--- src/rtl/seven_seg_capture.sv ---
// seven_seg_capture
//   Receive side of a four-digit multiplexed seven-segment display. Samples the
//   segment lines and active-low digit enables, and waits for each pattern to
//   stay stable. It then decodes the pattern to a hex value and stores it in the
//   register of the enabled digit. A one-cycle pulse flags each completed
//   four-digit frame.
//
// Ports
//   clk, rst                  clock, synchronous active-high reset
//   a..g                      segment lines (async to clk)
//   n3..n0                    active-low digit enables (async to clk)
//   digit0..digit3 [3:0]      last captured value for enable n0..n3
//   digit_valid [3:0]         bit i set once digit i captured since reset
//   frame_done                one-cycle pulse per completed four-digit frame
//   err                       sticky: illegal pattern or multiple enables low
module seven_seg_capture #(
    parameter int STABLE_CYCLES  = 4,
    parameter bit SEG_ACTIVE_LOW = 1'b1
) (
    input  logic       clk,
    input  logic       rst,
    input  logic       a,
    input  logic       b,
    input  logic       c,
    input  logic       d,
    input  logic       e,
    input  logic       f,
    input  logic       g,
    input  logic       n3,
    input  logic       n2,
    input  logic       n1,
    input  logic       n0,
    output logic [3:0] digit0,
    output logic [3:0] digit1,
    output logic [3:0] digit2,
    output logic [3:0] digit3,
    output logic [3:0] digit_valid,
    output logic       frame_done,
    output logic       err
);

    localparam int CW = $clog2(STABLE_CYCLES);
    localparam logic [CW-1:0] CNT_MAX  = CW'(STABLE_CYCLES - 1);
    // The edge that sees the Nth identical sample has cnt == N-2. The first
    // sample of a new pattern is the one that resets cnt.
    localparam logic [CW-1:0] CNT_FIRE = CW'(STABLE_CYCLES - 2);

    // {legal, value} for a lit-high abcdefg pattern
    function automatic logic [4:0] decode(input logic [6:0] s);
        case (s)
            7'b1111110: decode = {1'b1, 4'h0};
            7'b0110000: decode = {1'b1, 4'h1};
            7'b1101101: decode = {1'b1, 4'h2};
            7'b1111001: decode = {1'b1, 4'h3};
            7'b0110011: decode = {1'b1, 4'h4};
            7'b1011011: decode = {1'b1, 4'h5};
            7'b1011111: decode = {1'b1, 4'h6};
            7'b1110000: decode = {1'b1, 4'h7};
            7'b1111111: decode = {1'b1, 4'h8};
            7'b1111011: decode = {1'b1, 4'h9};
            7'b1110111: decode = {1'b1, 4'hA};
            7'b0011111: decode = {1'b1, 4'hB};
            7'b1001110: decode = {1'b1, 4'hC};
            7'b0111101: decode = {1'b1, 4'hD};
            7'b1001111: decode = {1'b1, 4'hE};
            7'b1000111: decode = {1'b1, 4'hF};
            default:    decode = 5'b0;
        endcase
    endfunction

    logic [10:0]       sync1_q, sync1_d, sync2_q, sync2_d, prev_q, prev_d;
    logic [1:0]        svld_q, svld_d;
    logic [CW-1:0]     cnt_q, cnt_d;
    logic              accepted_q, accepted_d;
    logic [3:0][3:0]   digit_q, digit_d;
    logic [3:0]        dvalid_q, dvalid_d, seen_q, seen_d;
    logic              frame_q, frame_d, err_q, err_d;

    logic [6:0]        seg;
    logic [3:0]        en;
    logic [4:0]        dec;
    logic              same, stable_ev, one_hot;

    always_comb begin
        sync1_d    = {a, b, c, d, e, f, g, n3, n2, n1, n0};
        sync2_d    = sync1_q;
        // Marks when the synchronizer holds real input rather than reset zeros,
        // so the flushed all-zero sample can never be mistaken for a pattern.
        svld_d     = {svld_q[0], 1'b1};
        prev_d     = sync2_q;

        seg        = SEG_ACTIVE_LOW ? ~sync2_q[10:4] : sync2_q[10:4];
        en         = ~sync2_q[3:0];
        dec        = decode(seg);
        one_hot    = (en != 4'b0) && ((en & (en - 4'd1)) == 4'b0);

        same       = svld_q[1] && (sync2_q == prev_q);
        stable_ev  = same && (cnt_q == CNT_FIRE) && !accepted_q;

        cnt_d      = cnt_q;
        accepted_d = accepted_q;
        if (!same) begin
            cnt_d      = '0;
            accepted_d = 1'b0;
        end else if (cnt_q != CNT_MAX) begin
            cnt_d      = cnt_q + 1'b1;
        end
        if (stable_ev) accepted_d = 1'b1;

        digit_d    = digit_q;
        dvalid_d   = dvalid_q;
        err_d      = err_q;
        frame_d    = (seen_q == 4'hF);
        // Clear happens first so a capture on the same edge survives.
        seen_d     = (seen_q == 4'hF) ? 4'h0 : seen_q;

        if (stable_ev && en != 4'b0) begin
            if (!one_hot || !dec[4]) begin
                err_d = 1'b1;
            end else begin
                for (int i = 0; i < 4; i++) begin
                    if (en[i]) begin
                        digit_d[i]  = dec[3:0];
                        dvalid_d[i] = 1'b1;
                        seen_d[i]   = 1'b1;
                    end
                end
            end
        end
    end

    always_ff @(posedge clk) begin
        if (rst) begin
            sync1_q    <= '0;
            sync2_q    <= '0;
            svld_q     <= '0;
            prev_q     <= '0;
            cnt_q      <= '0;
            accepted_q <= 1'b0;
            digit_q    <= '0;
            dvalid_q   <= '0;
            seen_q     <= '0;
            frame_q    <= 1'b0;
            err_q      <= 1'b0;
        end else begin
            sync1_q    <= sync1_d;
            sync2_q    <= sync2_d;
            svld_q     <= svld_d;
            prev_q     <= prev_d;
            cnt_q      <= cnt_d;
            accepted_q <= accepted_d;
            digit_q    <= digit_d;
            dvalid_q   <= dvalid_d;
            seen_q     <= seen_d;
            frame_q    <= frame_d;
            err_q      <= err_d;
        end
    end

    assign digit0      = digit_q[0];
    assign digit1      = digit_q[1];
    assign digit2      = digit_q[2];
    assign digit3      = digit_q[3];
    assign digit_valid = dvalid_q;
    assign frame_done  = frame_q;
    assign err         = err_q;

endmodule

--- config.mk ---
export PLATFORM = ihp-sg13g2
export DESIGN_NAME = seven_seg_capture
export DESIGN_NICKNAME = d
export VERILOG_FILES = /design/src/rtl/seven_seg_capture.sv
export SDC_FILE = /design/constraint.sdc
export NUM_CORES = 1
export LEC_CHECK = 0
export BUFFER_PORTS_ARGS = -buffer_cell sg13g2_buf_4
export CORE_MARGIN = 30
export CORE_UTILIZATION = 62
export DETAILED_ROUTE_END_ITERATION = 16
export PLACE_DENSITY = 0.87
export SYNTH_ARGS = -nofsm -noshare
export SYNTH_HDL_FRONTEND = slang
export SYNTH_SLANG_ARGS = --single-unit
--- constraint.sdc ---
create_clock -name clk -period 2.32 [get_ports clk]
set_input_delay 0.696 -clock clk [delete_from_list [all_inputs] [get_ports clk]]
set_output_delay 0.696 -clock clk [all_outputs]
set_load 0.02 [all_outputs]
--- ihp-sg13g2_excerpts/config.mk ---
# Some lines of ihp-sg13g2/config.mk
# The design's config.mk overrides what is set with ?=.
export DONT_USE_CELLS += \
sg13g2_lgcp_1 \
sg13g2_sighold \
sg13g2_slgcp_1 \
sg13g2_dfrbp_2
export IO_PLACER_V ?= Metal2
export IO_PLACER_H ?= Metal3
export CORE_MARGIN ?= 17.5
export PLACE_DENSITY ?= 0.65
export MIN_ROUTING_LAYER    ?= Metal2
export MAX_ROUTING_LAYER    ?= Metal5
--- ihp-sg13g2_excerpts/tech.lef ---
# Some lines of ihp-sg13g2/lef/sg13g2_tech.lef
LAYER Metal1
  TYPE ROUTING ;
  DIRECTION HORIZONTAL ;
  PITCH 0.42 ;
  WIDTH 0.16 ;
END Metal1
LAYER Metal2
  TYPE ROUTING ;
  DIRECTION VERTICAL ;
  PITCH 0.48 ;
  WIDTH 0.20 ;
END Metal2
LAYER Metal3
  TYPE ROUTING ;
  DIRECTION HORIZONTAL ;
  PITCH 0.42 ;
  WIDTH 0.20 ;
END Metal3
LAYER Metal4
  TYPE ROUTING ;
  DIRECTION VERTICAL ;
  PITCH 0.48 ;
  WIDTH 0.20 ;
END Metal4
LAYER Metal5
  TYPE ROUTING ;
  DIRECTION HORIZONTAL ;
  PITCH 0.42 ;
  WIDTH 0.20 ;
END Metal5
# Some lines of ihp-sg13g2/lef/sg13g2_stdcell.lef
SITE CoreSite
  CLASS CORE ;
  SIZE 0.48 BY 3.78 ;
END CoreSite
--- ihp-sg13g2_excerpts/setRC.tcl ---
# Some lines of ihp-sg13g2/setRC.tcl
# Resistance in kohm and capacitance in pF, per um of wire. Final timing uses extracted values instead.
set_layer_rc -layer Metal2 -resistance 2.53519E-03 -capacitance 1.69121E-04
set_layer_rc -layer Metal3 -resistance 1.54329E-03 -capacitance 1.82832E-04
set_layer_rc -layer Metal4 -resistance 6.31424E-04 -capacitance 1.66454E-04
set_layer_rc -layer Metal5 -resistance 6.84051E-04 -capacitance 8.57431E-05
set_wire_rc -signal -resistance 2.07259E-03 -capacitance 1.73072E-04
set_wire_rc -clock -resistance 2.48603E-03 -capacitance 1.44812E-04
--- ihp-sg13g2_excerpts/cells.lib ---
/* Parts of the Liberty data used for synthesis and timing (excerpt, values as in the source). It
   holds, for a selection of cell families, the type with the most instances after synthesis of run
   1. It also covers part of the worst setup path after layout of run 1. Some of that path's arcs
   have their delay table, with only the index points near the path's slews and loads. Of an arc's
   conditions, only those that set its delay on the path are kept. Everything else is left out. */
/* ihp-sg13g2/lib/sg13g2_stdcell_typ_1p20V_25C.lib */
library (sg13g2_stdcell_typ_1p20V_25C) {
  delay_model : table_lookup;
  capacitive_load_unit (1,pf);
  leakage_power_unit : "1pW";
  time_unit : "1ns";
  voltage_unit : "1V";
  input_threshold_pct_fall : 50;
  input_threshold_pct_rise : 50;
  nom_temperature : 25;
  nom_voltage : 1.2;
  output_threshold_pct_fall : 50;
  output_threshold_pct_rise : 50;
  slew_lower_threshold_pct_fall : 20;
  slew_lower_threshold_pct_rise : 20;
  slew_upper_threshold_pct_fall : 80;
  slew_upper_threshold_pct_rise : 80;
  operating_conditions (sg13g2_stdcell_typ_1p20V_25C) {
    process : 1;
    temperature : 25;
    voltage : 1.2;
  }
  lu_table_template (TIMING_DELAY_7x7ds1) {
    variable_1 : input_net_transition;
    variable_2 : total_output_net_capacitance;
  }
  cell (sg13g2_buf_1) {
    area : 7.2576;
    pin (X) {
      direction : "output";
      function : "A";
      timing () {
        related_pin : "A";
        timing_sense : positive_unate;
        timing_type : combinational;
        cell_rise (TIMING_DELAY_7x7ds1) {
          index_1 ("0.0186, 0.0966");
          index_2 ("0.039, 0.0648");
          values ( \
            "0.158891, 0.230819", \
            "0.192875, 0.26469" \
          );
        }
      }
    }
    pin (A) {
      direction : "input";
      capacitance : 0.00226339;
    }
  }
  cell (sg13g2_dfrbpq_1) {
    area : 48.9888;
    cell_leakage_power : 510.516;
    pin (Q) {
      direction : "output";
      function : "IQ";
      timing () {
        related_pin : "CLK";
        timing_sense : non_unate;
        timing_type : rising_edge;
        cell_rise (TIMING_DELAY_7x7ds1) {
          index_1 ("0.0186, 0.0966, 0.174");
          index_2 ("0.001, 0.0234");
          values ( \
            "0.156312, 0.221556", \
            "0.193883, 0.259702", \
            "0.219552, 0.28525" \
          );
        }
      }
    }
    pin (CLK) {
      direction : "input";
      capacitance : 0.00276968;
    }
    pin (D) {
      direction : "input";
      capacitance : 0.00141962;
    }
    pin (RESET_B) {
      direction : "input";
      capacitance : 0.00508666;
    }
    ff (IQ,IQN) {
      clear : "RESET_B'";
      clocked_on : "CLK";
      next_state : "D";
    }
  }
  cell (sg13g2_mux2_1) {
    area : 18.144;
    cell_leakage_power : 246.339;
    pin (X) {
      direction : "output";
      function : "(!S*A0)+(S*A1)";
      timing () {
        related_pin : "S";
        timing_sense : negative_unate;
        timing_type : combinational;
        when : "(A0 * !A1)";
        cell_rise (TIMING_DELAY_7x7ds1) {
          index_1 ("0.3294, 0.6408, 1.263");
          index_2 ("0.001, 0.0234");
          values ( \
            "0.198968, 0.268352", \
            "0.239616, 0.309238", \
            "0.291374, 0.361519" \
          );
        }
      }
    }
    pin (A0) {
      direction : "input";
      capacitance : 0.00278055;
    }
    pin (A1) {
      direction : "input";
      capacitance : 0.00288461;
    }
    pin (S) {
      direction : "input";
      capacitance : 0.00505031;
    }
  }
  cell (sg13g2_nand3_1) {
    area : 9.072;
    pin (Y) {
      direction : "output";
      function : "!(A*B*C)";
      timing () {
        related_pin : "B";
        timing_sense : negative_unate;
        timing_type : combinational;
        cell_fall (TIMING_DELAY_7x7ds1) {
          index_1 ("0.0966, 0.174, 0.3294");
          index_2 ("0.0234, 0.039, 0.0648");
          values ( \
            "0.223065, 0.316535, 0.470481", \
            "0.254611, 0.349713, 0.504202", \
            "0.308527, 0.411013, 0.569884" \
          );
        }
      }
    }
    pin (A) {
      direction : "input";
      capacitance : 0.00287977;
    }
    pin (B) {
      direction : "input";
      capacitance : 0.00300949;
    }
    pin (C) {
      direction : "input";
      capacitance : 0.00297917;
    }
  }
  cell (sg13g2_nand4_1) {
    area : 10.8864;
    pin (Y) {
      direction : "output";
      function : "!(A*B*C*D)";
      timing () {
        related_pin : "D";
        timing_sense : negative_unate;
        timing_type : combinational;
        cell_fall (TIMING_DELAY_7x7ds1) {
          index_1 ("0.0186, 0.0966, 0.174");
          index_2 ("0.001, 0.0234");
          values ( \
            "0.0829563, 0.26089", \
            "0.108794, 0.289985", \
            "0.1265, 0.313436" \
          );
        }
      }
    }
    pin (A) {
      direction : "input";
      capacitance : 0.00287103;
    }
    pin (B) {
      direction : "input";
      capacitance : 0.00301034;
    }
    pin (C) {
      direction : "input";
      capacitance : 0.00302907;
    }
    pin (D) {
      direction : "input";
      capacitance : 0.00299934;
    }
  }
  cell (sg13g2_nor2b_1) {
    area : 9.072;
    cell_leakage_power : 130.258;
    pin (Y) {
      direction : "output";
      function : "!(A+!B_N)";
    }
    pin (A) {
      direction : "input";
      capacitance : 0.00292348;
    }
    pin (B_N) {
      direction : "input";
      capacitance : 0.00226593;
    }
  }
  cell (sg13g2_nor4_2) {
    area : 21.7728;
    pin (Y) {
      direction : "output";
      function : "!(A+B+C+D)";
      timing () {
        related_pin : "D";
        timing_sense : negative_unate;
        timing_type : combinational;
        cell_rise (TIMING_DELAY_7x7ds1) {
          index_1 ("0.0966, 0.174");
          index_2 ("0.001, 0.0468");
          values ( \
            "0.0865372, 0.365531", \
            "0.10441, 0.392836" \
          );
        }
      }
    }
    pin (A) {
      direction : "input";
      capacitance : 0.00575888;
    }
    pin (B) {
      direction : "input";
      capacitance : 0.00571716;
    }
    pin (C) {
      direction : "input";
      capacitance : 0.00567206;
    }
    pin (D) {
      direction : "input";
      capacitance : 0.00553397;
    }
  }
  cell (sg13g2_xnor2_1) {
    area : 14.5152;
    pin (Y) {
      direction : "output";
      function : "!(A^B)";
      timing () {
        related_pin : "A";
        timing_sense : non_unate;
        timing_type : combinational;
        cell_rise (TIMING_DELAY_7x7ds1) {
          index_1 ("0.174, 0.3294, 0.6408");
          index_2 ("0.001, 0.0234, 0.039");
          values ( \
            "0.0990472, 0.246367, 0.337443", \
            "0.12188, 0.295512, 0.392438", \
            "0.150674, 0.374493, 0.486539" \
          );
        }
      }
    }
    pin (A) {
      direction : "input";
      capacitance : 0.00562179;
    }
    pin (B) {
      direction : "input";
      capacitance : 0.00508831;
    }
  }
}
## After elaboration in Yosys (flattened, before gate mapping)

Index checks and enable logic that the tools add are counted.

- Shift operators: 0
- Multiplexer cells: 11
- Bitwise operators: 5
- Div/mod/pow operators: 0
- Reduce and logical (&&, ||, !) cells: 17
- Equal/unequal tests: 21
- $mul: 0
- Add/subtract/negate cells: 2
- Order comparisons: 0

Operators by type and width:

| kind | count |
|---|---|
| 7-bit equality test, second input constant | 12 |
| 5-bit one-hot mux with 16 select lines | 1 |
| 7-bit by 6-bit equality test with 1-bit output, second input constant | 3 |
| 4-bit two-way mux | 3 |
| 3-bit AND reduction | 4 |
| 11-bit equality test | 1 |
| 7-bit by 5-bit equality test with 1-bit output, second input constant | 1 |
| 1-bit two-way mux | 7 |
| 7-bit NOT | 1 |
| 1-bit logical AND | 5 |
| 4-bit bitwise AND | 1 |
| 4-bit equality test, second input constant | 1 |
| 4-bit zero test | 1 |
| 4-bit NOT | 1 |
| 4-bit nonzero test | 1 |
| 4-bit by 1-bit subtractor with 4-bit output, second input constant | 1 |
| 1-bit zero test | 3 |
| 2-bit by 1-bit adder with 2-bit output, second input constant | 1 |
| 2-bit equality test, second input constant | 1 |
| 2-bit by 1-bit != test with 1-bit output, second input constant | 1 |
| 2-bit != test, second input constant | 1 |
| 1-bit NOT | 2 |
| 2-bit AND reduction | 1 |
| 2-bit OR reduction | 1 |
| 1-bit logical OR | 1 |

- Bits in registers: 64
- Memory bits (read-only): 0
- Logic and storage cells: 74
- Output and inout port bits: 22
- Latch bits: 0
- Memories kept: 0
- Input bits: 13
- RAM bits: 0

## Depth between registers and ports, before layout

Gate-level depths: netlist of run 1.

- Word-level depth: 9
- Mapped depth: 8
- Gate-level depth less buffers: 6

## Worst setup path before layout of run 1

OpenSTA, ideal clock, no wires.

- Path kind: input to register
- Start: input rst
- End: register frame_q (netlist: frame_done)
- Slack: 980 ps
- Required time: 2196 ps
- Stages on the path: 4
- Setup time: 124 ps
- Arrival: 1216 ps
- Path buffers: 3
- Path through: buf_1 -> buf_1 -> buf_1 -> nor2_1

RTL lines:

| what | RTL line | source |
|---|---|---|
| start: declaration | 21 | `input logic rst,` |
| end signal: assignment | 155 | `frame_q <= frame_d;` |
| end: declaration | 77 | `logic frame_q, frame_d, err_q, err_d;` |

No word-level cell between the ends.

## Final worst setup path of run 1

- Start: register sync2_q[10] (netlist: prev_d[10])
- End: register digit_q (netlist bit digit3[1])

- Longest elaborated chain between the ends: 7
- Elaborated cells between the ends (all ways): 27
- Classes of those cells: 17 x eq/ne; 1 x mux; 2 x bitwise; 7 x reduce/logical

Ends and longest elaborated chain:

| what | RTL line | source |
|---|---|---|
| start: declaration | 71 | `logic [10:0] sync1_q, sync1_d, sync2_q, sync2_d, prev_q, prev_d;` |
| start signal: assignment | 147 | `sync2_q <= sync2_d;` |
| 7-bit NOT | 92 | `seg = SEG_ACTIVE_LOW ? ~sync2_q[10:4] : sync2_q[10:4];` |
| 7-bit equality test, or another cell as far along | 50 | `case (s)` |
| 5-bit one-hot mux with 16 select lines | 50 |  |
| 1-bit zero test | 118 | `if (!one_hot \|\| !dec[4]) begin` |
| 1-bit logical OR | 118 |  |
| 1-bit NOT (no line) | - |  |
| 3-bit AND reduction (no line) | - |  |
| end signal: assignment | 152 | `digit_q <= digit_d;` |
| end: declaration | 75 | `logic [3:0][3:0] digit_q, digit_d;` |

Parallel ways exist; a longest one is shown, timed or not.
A chain may end at the register's enable or synchronous reset.

## Use of the excerpt's cells after synthesis of run 1

Cells by type:

| cell | count | total area (µm²) |
|---|---|---|
| dfrbpq_1 | 64 | 3135.3 |
| nor2b_1 | 51 | 462.7 |
| mux2_1 | 18 | 326.6 |
| xnor2_1 | 12 | 174.2 |
| nand4_1 | 9 | 98.0 |
| nand3_1 | 8 | 72.6 |
| buf_1 | 7 | 50.8 |
| nor4_2 | 1 | 21.8 |
| other types (22) | 96 | 948.8 |
| all cells | 266 | 5290.7 |

## Slew, load and delay along the final worst setup path of run 1

Loads are pin plus wire capacitance. Wire resistance can move a delay away from a plain table lookup.

- Path kind: register to register
- Launch clock arrival: 0.3274 ns

Arc by arc:

| cell | arc | edges | wire delay to the input (ns) | input slew (ns) | fanout | load capacitance (pF) | cell delay (ns) | arrival at the output (ns) |
|---|---|---|---|---|---|---|---|---|
| dfrbpq_1 | CLK->Q | rise->rise | 0.0000 | 0.0315 | 3 | 0.0143 | 0.2011 | 0.5285 |
| buf_1 | A->X | rise->rise | 0.0002 | 0.0664 | 8 | 0.0609 | 0.2399 | 0.7686 |
| xnor2_1 | A->Y | rise->rise | 0.0007 | 0.2520 | 2 | 0.0101 | 0.1760 | 0.9453 |
| nand4_1 | D->Y | rise->fall | 0.0001 | 0.1308 | 1 | 0.0077 | 0.1716 | 1.1170 |
| nor4_2 | D->Y | fall->rise | 0.0001 | 0.1289 | 6 | 0.0267 | 0.2526 | 1.3696 |
| nand3_1 | B->Y | rise->fall | 0.0006 | 0.2779 | 6 | 0.0460 | 0.4332 | 1.8034 |
| mux2_1 | S->X | fall->rise | 0.0008 | 0.4032 | 1 | 0.0029 | 0.2146 | 2.0188 |

- Arrival: 2.0188 ns
- Required time: 2.5281 ns
- Slack: 0.5093 ns

==> results.rst, run 1 <==
.. list-table::
   :header-rows: 1

   * - Metric
     - Value
   * - Run status
     - finished, violations left
   * - Violations in the final reports
     - max-fanout violations
   * - Fill cells
     - 328
   * - HP Class
     - reg2reg
   * - Slew headroom
     - 83.9%
   * - Signed area change from the synthesized netlist to the final layout
     - 23.0%
   * - Place WS
     - 0.556 ns
   * - Area of the die
     - 23200 um2
   * - Portion of the clock cycle consumed by the worst path in the final layout
     - 78.0%
   * - Antenna fix cells
     - 0
   * - Worst setup slack after layout
     - 0.509 ns
   * - Number of buffers inserted during clock tree synthesis
     - 17
   * - Maximum buffer depth of the clock tree
     - 2
   * - Unrepaired setup endpoints after global routing
     - no
   * - FMAX
     - 0.552 GHz
   * - CTS resizes
     - 0
   * - Post-synthesis compound-gate area fraction
     - 5.00%
   * - Die Y
     - 152 um
   * - Global-route usage over all layers
     - 5.50%
   * - Worst stage delay on the critical path
     - 0.43 ns
   * - Final worst clock skew
     - 0.00478 ns
   * - CTS HTree Levels
     - 4
   * - Number of global-route vias before repair
     - 2153
   * - Dpl hpwl
     - 6900 um
   * - Initial antenna violation count
     - 0
   * - Synth unique cells
     - 30
   * - Synth warn
     - 1
   * - Highest fanout seen on the critical path
     - 8
   * - Count of standard-cell rows
     - 24
   * - Initial core utilization
     - 63.6%
   * - Initial DRC Count
     - 196
   * - Clock-pin slew of the registers on the worst-case setup and hold paths
     - 0.03 ns
   * - Simple-Gate Fraction of Synth Area
     - 20.3%
   * - Final setup violation count
     - 0
   * - CP Data Arrival Time
     - 2.02 ns
   * - Sequence of cells on the critical path
     - buf_1 -> xnor2_1 -> nand4_1 -> nor4_2 -> nand3_1 -> mux2_1
   * - Endpoint type of the worst setup path
     - flip-flop
   * - Syn_area_per_cell
     - 19.9 um2
   * - Post-route standard cell area excluding fillers
     - 6510 um2
   * - Setup TNS
     - 0 ns
   * - Area of the placeable core
     - 8320 um2
   * - Top_reg_cell synth
     - sg13g2_dfrbpq_1
   * - Power per unit of standard cell area
     - 374 nW/um2
   * - Via density per instance
     - 5.51
   * - Post-route core utilization
     - 78.3%
   * - Most numerous cell types in the synthesized netlist
     - 64 x sg13g2_dfrbpq_1, 51 x sg13g2_nor2b_1, 18 x sg13g2_mux2_1
   * - Buf/Inv on CP
     - 1
   * - Number of setup buffers added after CTS
     - 0
   * - Max-cap viol count
     - 0
   * - Sum of internal, switching and leakage power
     - 2.44 mW
   * - First-pass GRT wire length
     - 14200 um
   * - I/O pin count
     - 35
   * - DRT Pass-1 Iters
     - 4
   * - Root buffer cell
     - sg13g2_buf_4
   * - Static leakage
     - 161 nW
   * - Placed cell count
     - 361
   * - Hold bufs inserted after CTS
     - 0
   * - Top post-synthesis cells by area
     - sg13g2_dfrbpq_1 59%, sg13g2_nor2b_1 8.7%, sg13g2_mux2_1 6.2%
   * - Wirelength, routed
     - 8990 um
   * - Mapped Area
     - 5290 um2
   * - GPL Wtd Cong
     - 0.524
   * - Number of input and output port buffers inserted
     - 34
   * - Number of instances in the synthesized netlist
     - 266
   * - Non-filler instance count after layout
     - 378
   * - Fraction of post-synthesis cell area in the top cell type by area
     - 59.3%
   * - # clock sinks
     - 64
   * - Instance area at placement
     - 6120 um2
   * - Total gr overflow
     - 0
   * - Final routed DRC violation total
     - 0
   * - Tightest hold margin
     - 0.255 ns
   * - Cell taking the most area after synthesis
     - sg13g2_dfrbpq_1
   * - Max Slew Vio Count
     - 0
   * - Type of origin of the critical path
     - flip-flop
   * - TritonCTS clock tree
     - built
   * - Post-layout net count
     - 393
   * - Required time worst endpoint
     - 2.53 ns
   * - CP max stage cell
     - sg13g2_nand3_1
   * - Top-count cell post-synth
     - sg13g2_dfrbpq_1
   * - Die span in x
     - 152 um
   * - Final hold violation count
     - 0
   * - Xor and xnor fraction of the mapped netlist area
     - 3.29%
   * - Main combinational cell family by area after synthesis
     - simple AND/OR/NAND/NOR gates
   * - Mux share of post-synthesis cell area
     - 6.17%
   * - Number of vias after detailed routing
     - 2084
   * - Max-fanout violation count
     - 1
   * - Wire length per cell
     - 23.8 um
   * - Maximum number of pins on one net before global-route repair
     - 17
   * - Final ANT Viol Nets
     - 0
   * - Part of the Yosys area used for sequential elements
     - 59.3%
   * - Post-synthesis sequential element count
     - 64
   * - Largest vdd supply drop
     - 3730 uV
   * - Tap cells
     - 0
   * - Slew at the pin with the worst max-slew slack
     - 0.403 ns
   * - Critical path's top delay family
     - simple AND/OR/NAND/NOR gates
   * - Share of layout cells above drive strength 1
     - 14.8%
   * - Post-route minimum period
     - 1.81 ns
   * - Type of the worst setup path
     - reg2reg
   * - Clock Latency Late Sink
     - 0.33 ns
## logic make-up (layout without fill, tap and decap cells)
group / Yosys count / after routing
other: 1 / 64
AO/OA/AOI/OAI: 26 / 26
flip-flops: 64 / 64
AND/OR/NAND/NOR: 117 / 117
buffers and inverters: 28 / 77
multiplexers: 18 / 18
XOR/XNOR: 12 / 12
## cell usage in the layout (no fill, tap or decap), drive strengths merged
cell type,count
buf,66
dfrbpq,64
tiehi,64
nor2b,51
mux2,18
a21oi,13
xnor2,12
nor2,12
inv,11
nand2,10
nand4,9
nand3,8
nor3,7
and2,6
nand2b,6
o21ai,5
nor4,5
a221oi,3
a22oi,3
a21o,2
or2,1
and3,1
nand3b,1
## path summary, 6_finish.rpt
kind / start / endpoint / slack, ns / cells past startpoint
max: prev_d[10] / digit3[1] / 0.51 / 6
min: svld_q[0] / svld_q[1] / 0.25 / 1
max reg2reg: prev_d[10] / digit3[1] / 0.51 / 6
min reg2reg: svld_q[0] / svld_q[1] / 0.25 / 1
## layer usage
layer	part of all wire (%)	track usage, %	wire length (um)	vias to the layer above
Metal1	-	-	-	1106
Metal2	56	15.3	5020	895
Metal3	38	7.31	3450	83
Metal4	5.8	0.423	519	0
Metal5	0	0	0	-
## power breakdown
part           switching [mW]  total [mW]  internal (mW)
combinational          0.0572      0.0993         0.0421
clock                   0.292       0.810          0.518
sequential            0.00975        1.53           1.52
total                   0.359        2.44           2.08
## final cells by class
type / count / area, um2 / share of cell area (%)
Sequential cell: 64 / 3140 / 48.2
Multi-Input combinational cell: 173 / 1840 / 28.3
Timing Repair Buffer: 49 / 602 / 9.26
Tie cell: 64 / 464 / 7.14
Clock buffer: 17 / 392 / 6.02
Inverter: 11 / 72.6 / 1.12
## registers in the layout, indices dropped and copies added (netlist names)
signal       flops
digit_valid      4
digit3           4
digit0           4
digit1           4
prev_d          11
frame_done       1
svld_q           2
sync1_q         11
accepted_q       1
seen_q           4
digit2           4
cnt_q            2
err              1
prev_q          11
## worst reg2reg max path, stage delays in order, from the launching register on
cell and delay, ns:
sg13g2_dfrbpq_1 0.20, sg13g2_buf_1 0.24, sg13g2_xnor2_1 0.18, sg13g2_nand4_1 0.17
sg13g2_nor4_2 0.25, sg13g2_nand3_1 0.43, sg13g2_mux2_1 0.22
Note: power is estimated with default switching activity, not from simulation.
==> run 2, diff against run 1 <==
--- a/config.mk
+++ b/config.mk
@@ -7,9 +7,9 @@
 export LEC_CHECK = 0
 export BUFFER_PORTS_ARGS = -buffer_cell sg13g2_buf_4
 export CORE_MARGIN = 30
-export CORE_UTILIZATION = 62
+export CORE_UTILIZATION = 57
 export DETAILED_ROUTE_END_ITERATION = 16
-export PLACE_DENSITY = 0.87
+export PLACE_DENSITY = 0.81
 export SYNTH_ARGS = -nofsm -noshare
 export SYNTH_HDL_FRONTEND = slang
 export SYNTH_SLANG_ARGS = --single-unit
==> constraint.sdc (replaced) <==
create_clock -name clk -period 1.81 [get_ports clk]
set_input_delay 0.543 -clock clk [delete_from_list [all_inputs] [get_ports clk]]
set_output_delay 0.543 -clock clk [all_outputs]
set_load 0.02 [all_outputs]
==> run 2 against run 1 <==
- the flow still finishes with violations (max-fanout violations)
- hold slack got worse by 0.0014 ns
- die area increased by 5.3%
- power increased by 28%
- sequential cell count unchanged
- via count decreased by 2.5%
- design area increased by 0.14%
- global-route usage decreased by 0.35 points
- non-clock buffer count increased by 1
==> results.rst, run 2 (same netlist as run 1, synthesis figures left out) <==
.. list-table::
   :header-rows: 1

   * - Metric
     - Value
   * - Run status
     - finished, violations left
   * - Violations in the final reports
     - max-fanout violations
   * - Static leakage
     - 202 nW
   * - DRT Pass-1 Iters
     - 4
   * - Portion of the clock cycle consumed by the worst path in the final layout
     - 90.5%
   * - Global Route Metal3 Usage
     - 7.27%
   * - Initial DRC Count
     - 127
   * - Number of setup buffers added after CTS
     - 0
   * - HP Class
     - reg2reg
   * - FMAX
     - 0.611 GHz
   * - Area of the die
     - 24400 um2
   * - Hold bufs inserted after CTS
     - 0
   * - Sum of internal, switching and leakage power
     - 3.12 mW
   * - Net switching power of the design
     - 0.455 mW
   * - Most Used Layer, Global Route
     - Metal2
   * - Fraction of power spent switching nets
     - 14.6%
   * - Area of the placeable core
     - 9070 um2
   * - Number of vias after detailed routing
     - 2032
   * - Number of global-route vias before repair
     - 2087
   * - CP Data Arrival Time
     - 1.85 ns
   * - Post-route standard cell area excluding fillers
     - 6520 um2
   * - Setup TNS
     - 0 ns
   * - # clock sinks
     - 64
   * - I/O pin count
     - 35
   * - Combinational power share
     - 4.0%
   * - Metal2 GRT Util
     - 14.1%
   * - Number of buffers inserted during clock tree synthesis
     - 17
   * - Initial antenna violation count
     - 0
   * - Wire length per cell
     - 22.7 um
   * - Max Slew Vio Count
     - 0
   * - Number of input and output port buffers inserted
     - 34
   * - Required time worst endpoint
     - 2.03 ns
   * - Count of standard-cell rows
     - 25
   * - Via density per instance
     - 5.36
   * - Antenna fix cells
     - 0
   * - Routing usage on Metal4
     - 0.0935%
   * - TritonCTS clock tree
     - built
   * - Maximum buffer depth of the clock tree
     - 2
   * - Final hold violation count
     - 0
   * - Endpoint type of the worst setup path
     - flip-flop
   * - Global-route usage over all layers
     - 5.15%
   * - Final routed DRC violation total
     - 0
   * - Root buffer cell
     - sg13g2_buf_4
   * - GPL Wtd Cong
     - 0.494
   * - Share of layout cells above drive strength 1
     - 15.0%
   * - Sequential cell area
     - 3140 um2
   * - Die Y
     - 156 um
   * - Highest fanout seen on the critical path
     - 8
   * - Fill cells
     - 403
   * - CTS HTree Levels
     - 4
   * - Instance area at placement
     - 6130 um2
   * - Clock network fraction of design power
     - 33.2%
   * - Slew headroom
     - 85.3%
   * - Maximum number of pins on one net before global-route repair
     - 17
   * - Final setup violation count
     - 0
   * - Max-fanout violation count
     - 1
   * - Clock-pin slew of the registers on the worst-case setup and hold paths
     - 0.03 ns
   * - Dpl hpwl
     - 6770 um
   * - Clock Latency Late Sink
     - 0.33 ns
   * - Commonest cells after routing, fill and taps aside
     - 64 x sg13g2_dfrbpq_1, 64 x sg13g2_tiehi, 51 x sg13g2_nor2b_1
   * - Unrepaired setup endpoints after global routing
     - no
   * - Total gr overflow
     - 0
   * - Wirelength, routed
     - 8610 um
   * - Tap cells
     - 0
   * - Post-layout net count
     - 394
   * - Critical path's top delay family
     - simple AND/OR/NAND/NOR gates
   * - Signed area change from the synthesized netlist to the final layout
     - 23.2%
   * - First-pass GRT wire length
     - 13700 um
   * - Final worst clock skew
     - 0.0101 ns
   * - Part of the power in registers
     - 62.8%
   * - Type of the worst setup path
     - reg2reg
   * - Sequence of cells on the critical path
     - buf_1 -> nor3_1 -> nor2b_1 -> o21ai_1 -> nand4_1 -> nand3_1 -> mux2_1
   * - Final ANT Viol Nets
     - 0
   * - Max-cap viol count
     - 0
   * - Power per unit of standard cell area
     - 478 nW/um2
   * - CTS resizes
     - 0
   * - Largest vdd supply drop
     - 3240 uV
   * - CP max stage cell
     - sg13g2_nand4_1
   * - Type of origin of the critical path
     - flip-flop
   * - Post-route minimum period
     - 1.64 ns
   * - Buf/Inv on CP
     - 1
   * - Internal power
     - 2.66 mW
   * - Die span in x
     - 156 um
   * - Slew at the pin with the worst max-slew slack
     - 0.369 ns
   * - Total area of multi-input combinational cells
     - 1840 um2
   * - Worst stage delay on the critical path
     - 0.31 ns
   * - Initial core utilization
     - 58.3%
run 2: stage by stage:
step           setup slack (ns)  util, %  cells  hold WS [ns]
6_report                  0.173     71.8    379         0.253
5_1_grt                  0.0855     71.8    379         0.265
4_1_cts                   0.187     71.8    379         0.257
3_5_place_dp              0.204     67.5    362         0.249
3_3_place_gp              0.264     67.5    362         0.247
2_1_floorplan             0.545        -    329         0.246
run 2: cell type report:
type	instances	area share, %
flip-flops and latches	64	48.1
multi-input cells	173	28.3
repair buffers	50	9.38
tie cells	64	7.13
clock buffers	17	6.01
inverters	11	1.11
run 2: path summary, 6_finish.rpt:
kind	from	endpoint	slack [ns]	depth (start not counted)
max	prev_d[7]	digit2[1]	0.17	7
min	sync1_q[6]	prev_d[6]	0.25	1
max reg2reg	prev_d[7]	digit2[1]	0.17	7
min reg2reg	sync1_q[6]	prev_d[6]	0.25	1
run 2: layer usage:
layer	vias up	wire length, um
Metal4	0	337
Metal2	867	4840
Metal3	65	3430
Metal1	1100	-
Metal5	-	0
run 2: power groups by stage:
stage / registers (mW) / clock network, mW / logic (mW)
6_report: 1.96 / 1.04 / 0.124
5_1_grt: 1.96 / 1.11 / 0.138
4_1_cts: 1.96 / 1.05 / 0.121
3_5_place_dp: 1.98 / 0 / 0.120
3_3_place_gp: 1.98 / 0 / 0.117
2_1_floorplan: 1.97 / 0 / 0.0976
run 2: worst reg2reg max path: stages, from the launching register on:
cell	delay (ns)
sg13g2_dfrbpq_1	0.25
sg13g2_buf_1	0.16
sg13g2_nor3_1	0.07
sg13g2_nor2b_1	0.09
sg13g2_o21ai_1	0.16
sg13g2_nand4_1	0.31
sg13g2_nand3_1	0.28
sg13g2_mux2_1	0.21
==> run 3, diff against run 2 <==
--- a/config.mk
+++ b/config.mk
@@ -7,9 +7,10 @@
 export LEC_CHECK = 0
 export BUFFER_PORTS_ARGS = -buffer_cell sg13g2_buf_4
 export CORE_MARGIN = 30
-export CORE_UTILIZATION = 57
+export CORE_UTILIZATION = 52
 export DETAILED_ROUTE_END_ITERATION = 16
-export PLACE_DENSITY = 0.81
+export PLACE_DENSITY = 0.78
+export RECOVER_POWER = 100
 export SYNTH_ARGS = -nofsm -noshare
 export SYNTH_HDL_FRONTEND = slang
 export SYNTH_SLANG_ARGS = --single-unit
==> constraint.sdc (replaced) <==
create_clock -name clk -period 1.4 [get_ports clk]
set_input_delay 0.42 -clock clk [delete_from_list [all_inputs] [get_ports clk]]
set_output_delay 0.42 -clock clk [all_outputs]
set_load 0.02 [all_outputs]
==> run 3 against run 2 <==
- the run still ends with max-fanout violations unresolved
- clock-buffer cell count stayed put
- sequential power is 29% higher
- die area grew 5.9%
- critical path depth up 2
- sequential share of layout area is 0.87 points lower
- cell count increased by 6.6%
- worst setup slack lost 0.11 ns
- global-route usage is 0.39 points lower
==> results.rst, run 3 (same netlist as run 1, synthesis figures left out) <==
.. list-table::
   :header-rows: 1

   * - Metric
     - Value
   * - Final routed DRC violation total
     - 0
   * - Fraction of power spent switching nets
     - 14.6%
   * - Most common cell after layout, fill and taps aside
     - sg13g2_tiehi
   * - Metal4 WL post-DR
     - 157 um
   * - Worst reg2reg setup slack
     - 0.06 ns
   * - Number of input and output port buffers inserted
     - 34
   * - Type of origin of the critical path
     - flip-flop
   * - GPL Wtd Cong
     - 0.512
   * - Part of the power in registers
     - 62.5%
   * - Instance area at placement
     - 6300 um2
   * - Largest vdd supply drop
     - 7550 uV
   * - # clock sinks
     - 64
   * - Root buffer cell
     - sg13g2_buf_4
   * - Clock network fraction of design power
     - 33.0%
   * - First-pass GRT wire length
     - 13500 um
   * - Internal power
     - 3.46 mW
   * - Net switching power of the design
     - 0.591 mW
   * - Clock Latency Late Sink
     - 0.33 ns
   * - Global-route usage over all layers
     - 4.76%
   * - Post-layout net count
     - 419
   * - Maximum buffer depth of the clock tree
     - 2
   * - Max-cap viol count
     - 0
   * - Post-route standard cell area excluding fillers
     - 6660 um2
   * - Fill cells
     - 461
   * - Final ANT Viol Nets
     - 0
   * - Post-route minimum period
     - 1.34 ns
   * - Combinational power share
     - 4.5%
   * - Initial core utilization
     - 53.7%
   * - Final worst clock skew
     - 0.00356 ns
   * - Tap cells
     - 0
   * - Initial antenna violation count
     - 0
   * - HP Class
     - in2reg
   * - Number of instances on the worst hold path
     - 2
   * - Sequential cell area
     - 3150 um2
   * - I/O pin count
     - 35
   * - Area of the placeable core
     - 9860 um2
   * - DRT Pass-1 Iters
     - 4
   * - Final hold violation count
     - 0
   * - Via density per instance
     - 5.10
   * - CTS HTree Levels
     - 4
   * - Number of cell instances on the worst register-to-register path
     - 9
   * - Hold Crit Endpoint
     - sync1_q[4]
   * - Antenna fix cells
     - 0
   * - Clock-pin slew of the registers on the worst-case setup and hold paths
     - 0.03 ns
   * - CP Data Arrival Time
     - 1.55 ns
   * - Slew at the pin with the worst max-slew slack
     - 0.348 ns
   * - Area of the die
     - 25900 um2
   * - Total area of multi-input combinational cells
     - 1880 um2
   * - TritonCTS clock tree
     - built
   * - Beginning of the worst register-to-register path
     - prev_d[7]
   * - Min-delay src
     - g
   * - Initial DRC Count
     - 88
   * - Highest fanout seen on the critical path
     - 8
   * - Hold bufs inserted after CTS
     - 0
   * - Routed length on Metal3
     - 3480 um
   * - Die span in x
     - 161 um
   * - Slew headroom
     - 86.1%
   * - Commonest cells after routing, fill and taps aside
     - 64 x sg13g2_tiehi, 57 x sg13g2_dfrbpq_1, 54 x sg13g2_buf_1
   * - FMAX
     - 0.747 GHz
   * - DRT Metal2 WL
     - 4960 um
   * - Number of vias after detailed routing
     - 2061
   * - Setup TNS
     - 0 ns
   * - Signed area change from the synthesized netlist to the final layout
     - 26.0%
   * - Number of buffers inserted during clock tree synthesis
     - 17
   * - Share of layout cells above drive strength 1
     - 13.9%
   * - Max-fanout violation count
     - 1
   * - Wire length per cell
     - 21.3 um
   * - Die Y
     - 161 um
   * - Count of standard-cell rows
     - 26
   * - Run status
     - finished, violations left
   * - Endpoint type of the worst setup path
     - flip-flop
   * - Total gr overflow
     - 0
   * - Violations in the final reports
     - max-fanout violations
   * - Final setup violation count
     - 0
   * - Wirelength, routed
     - 8600 um
   * - Required time worst endpoint
     - 1.61 ns
   * - Endpoint of the worst-slack reg-to-reg timing path
     - digit2[1]
   * - Maximum number of pins on one net before global-route repair
     - 17
   * - Unrepaired setup endpoints after global routing
     - yes
   * - Max Slew Vio Count
     - 0
   * - Number of global-route vias before repair
     - 2059
   * - Static leakage
     - 241 nW
   * - Portion of the clock cycle consumed by the worst path in the final layout
     - 95.6%
   * - Power per unit of standard cell area
     - 608 nW/um2
   * - Dpl hpwl
     - 6660 um
   * - Type of the worst setup path
     - reg2reg
## run 3: changes by cell type in the layout (fill, tap and decap cells not counted), sizes merged
cell,delta
buf,+25
## run 3: stage by stage
stage               hold WS [ns]  utilization [%]  power, mW  setup slack (ns)  std cells
CTS                        0.223             68.0       4.06           0.00848        394
floorplan                  0.246                -       2.67             0.135        329
finish                     0.234             67.6       4.05            0.0619        404
detailed placement         0.252             63.9       2.72           -0.0464        377
global route               0.196             67.6       4.17           -0.0433        404
global placement           0.248             63.9       2.72            0.0147        377
## run 3: metal layers
layer | share of wire, % | up-vias | GRT usage (%)
Metal4 | 1.8 | 0 | 0.0692
Metal2 | 58 | 868 | 12.9
Metal5 | 0 | - | 0
Metal3 | 40 | 36 | 6.80
Metal1 | - | 1157 | -
## run 3: worst max-delay path by stage
stage                         start   endpoint  slack [ns]  depth (start not counted)
after floorplan           prev_d[7]  digit0[0]        0.13                          7
after global placement    prev_d[7]  digit0[2]        0.01                          6
final                     prev_d[7]  digit2[1]        0.06                          9
after detailed placement  prev_d[9]  digit1[3]       -0.05                          9
after CTS                 prev_d[5]  digit1[1]       0.008                          9
after global routing      prev_d[4]  digit1[1]       -0.04                          8
## run 3: what timing repair did
action	CTS	global route
gates resized for setup	4	14
pin swaps	0	10
setup buffers	0	10
gates cloned	0	0
setup endpoints to repair	17	25
## run 3: area by class of cell
class / count / area share, %
tie: 64 / 6.97
inverter: 11 / 1.09
sequential: 64 / 47.2
clock buffer: 17 / 5.88
timing repair buffer: 75 / 10.7
multi-input combinational: 173 / 28.2
## run 3: worst max-delay path, stage by stage, from the launching register on
cell and delay, ns:
sg13g2_dfrbpq_2 0.21, sg13g2_buf_8 0.09, sg13g2_nor2b_2 0.09, sg13g2_mux2_1 0.13, sg13g2_a22oi_1 0.10, sg13g2_nand4_1 0.13
sg13g2_buf_2 0.13, sg13g2_nand3_1 0.05, sg13g2_buf_4 0.12, sg13g2_mux2_1 0.17
## run 3: power by group through the flow
stage                     combinational [mW]  sequential (mW)  clock, mW
after floorplan                        0.126             2.55          0
after global placement                 0.167             2.55          0
after detailed placement               0.171             2.55          0
after CTS                              0.172             2.53       1.36
after global routing                   0.204             2.53       1.43
final                                  0.184             2.53       1.34
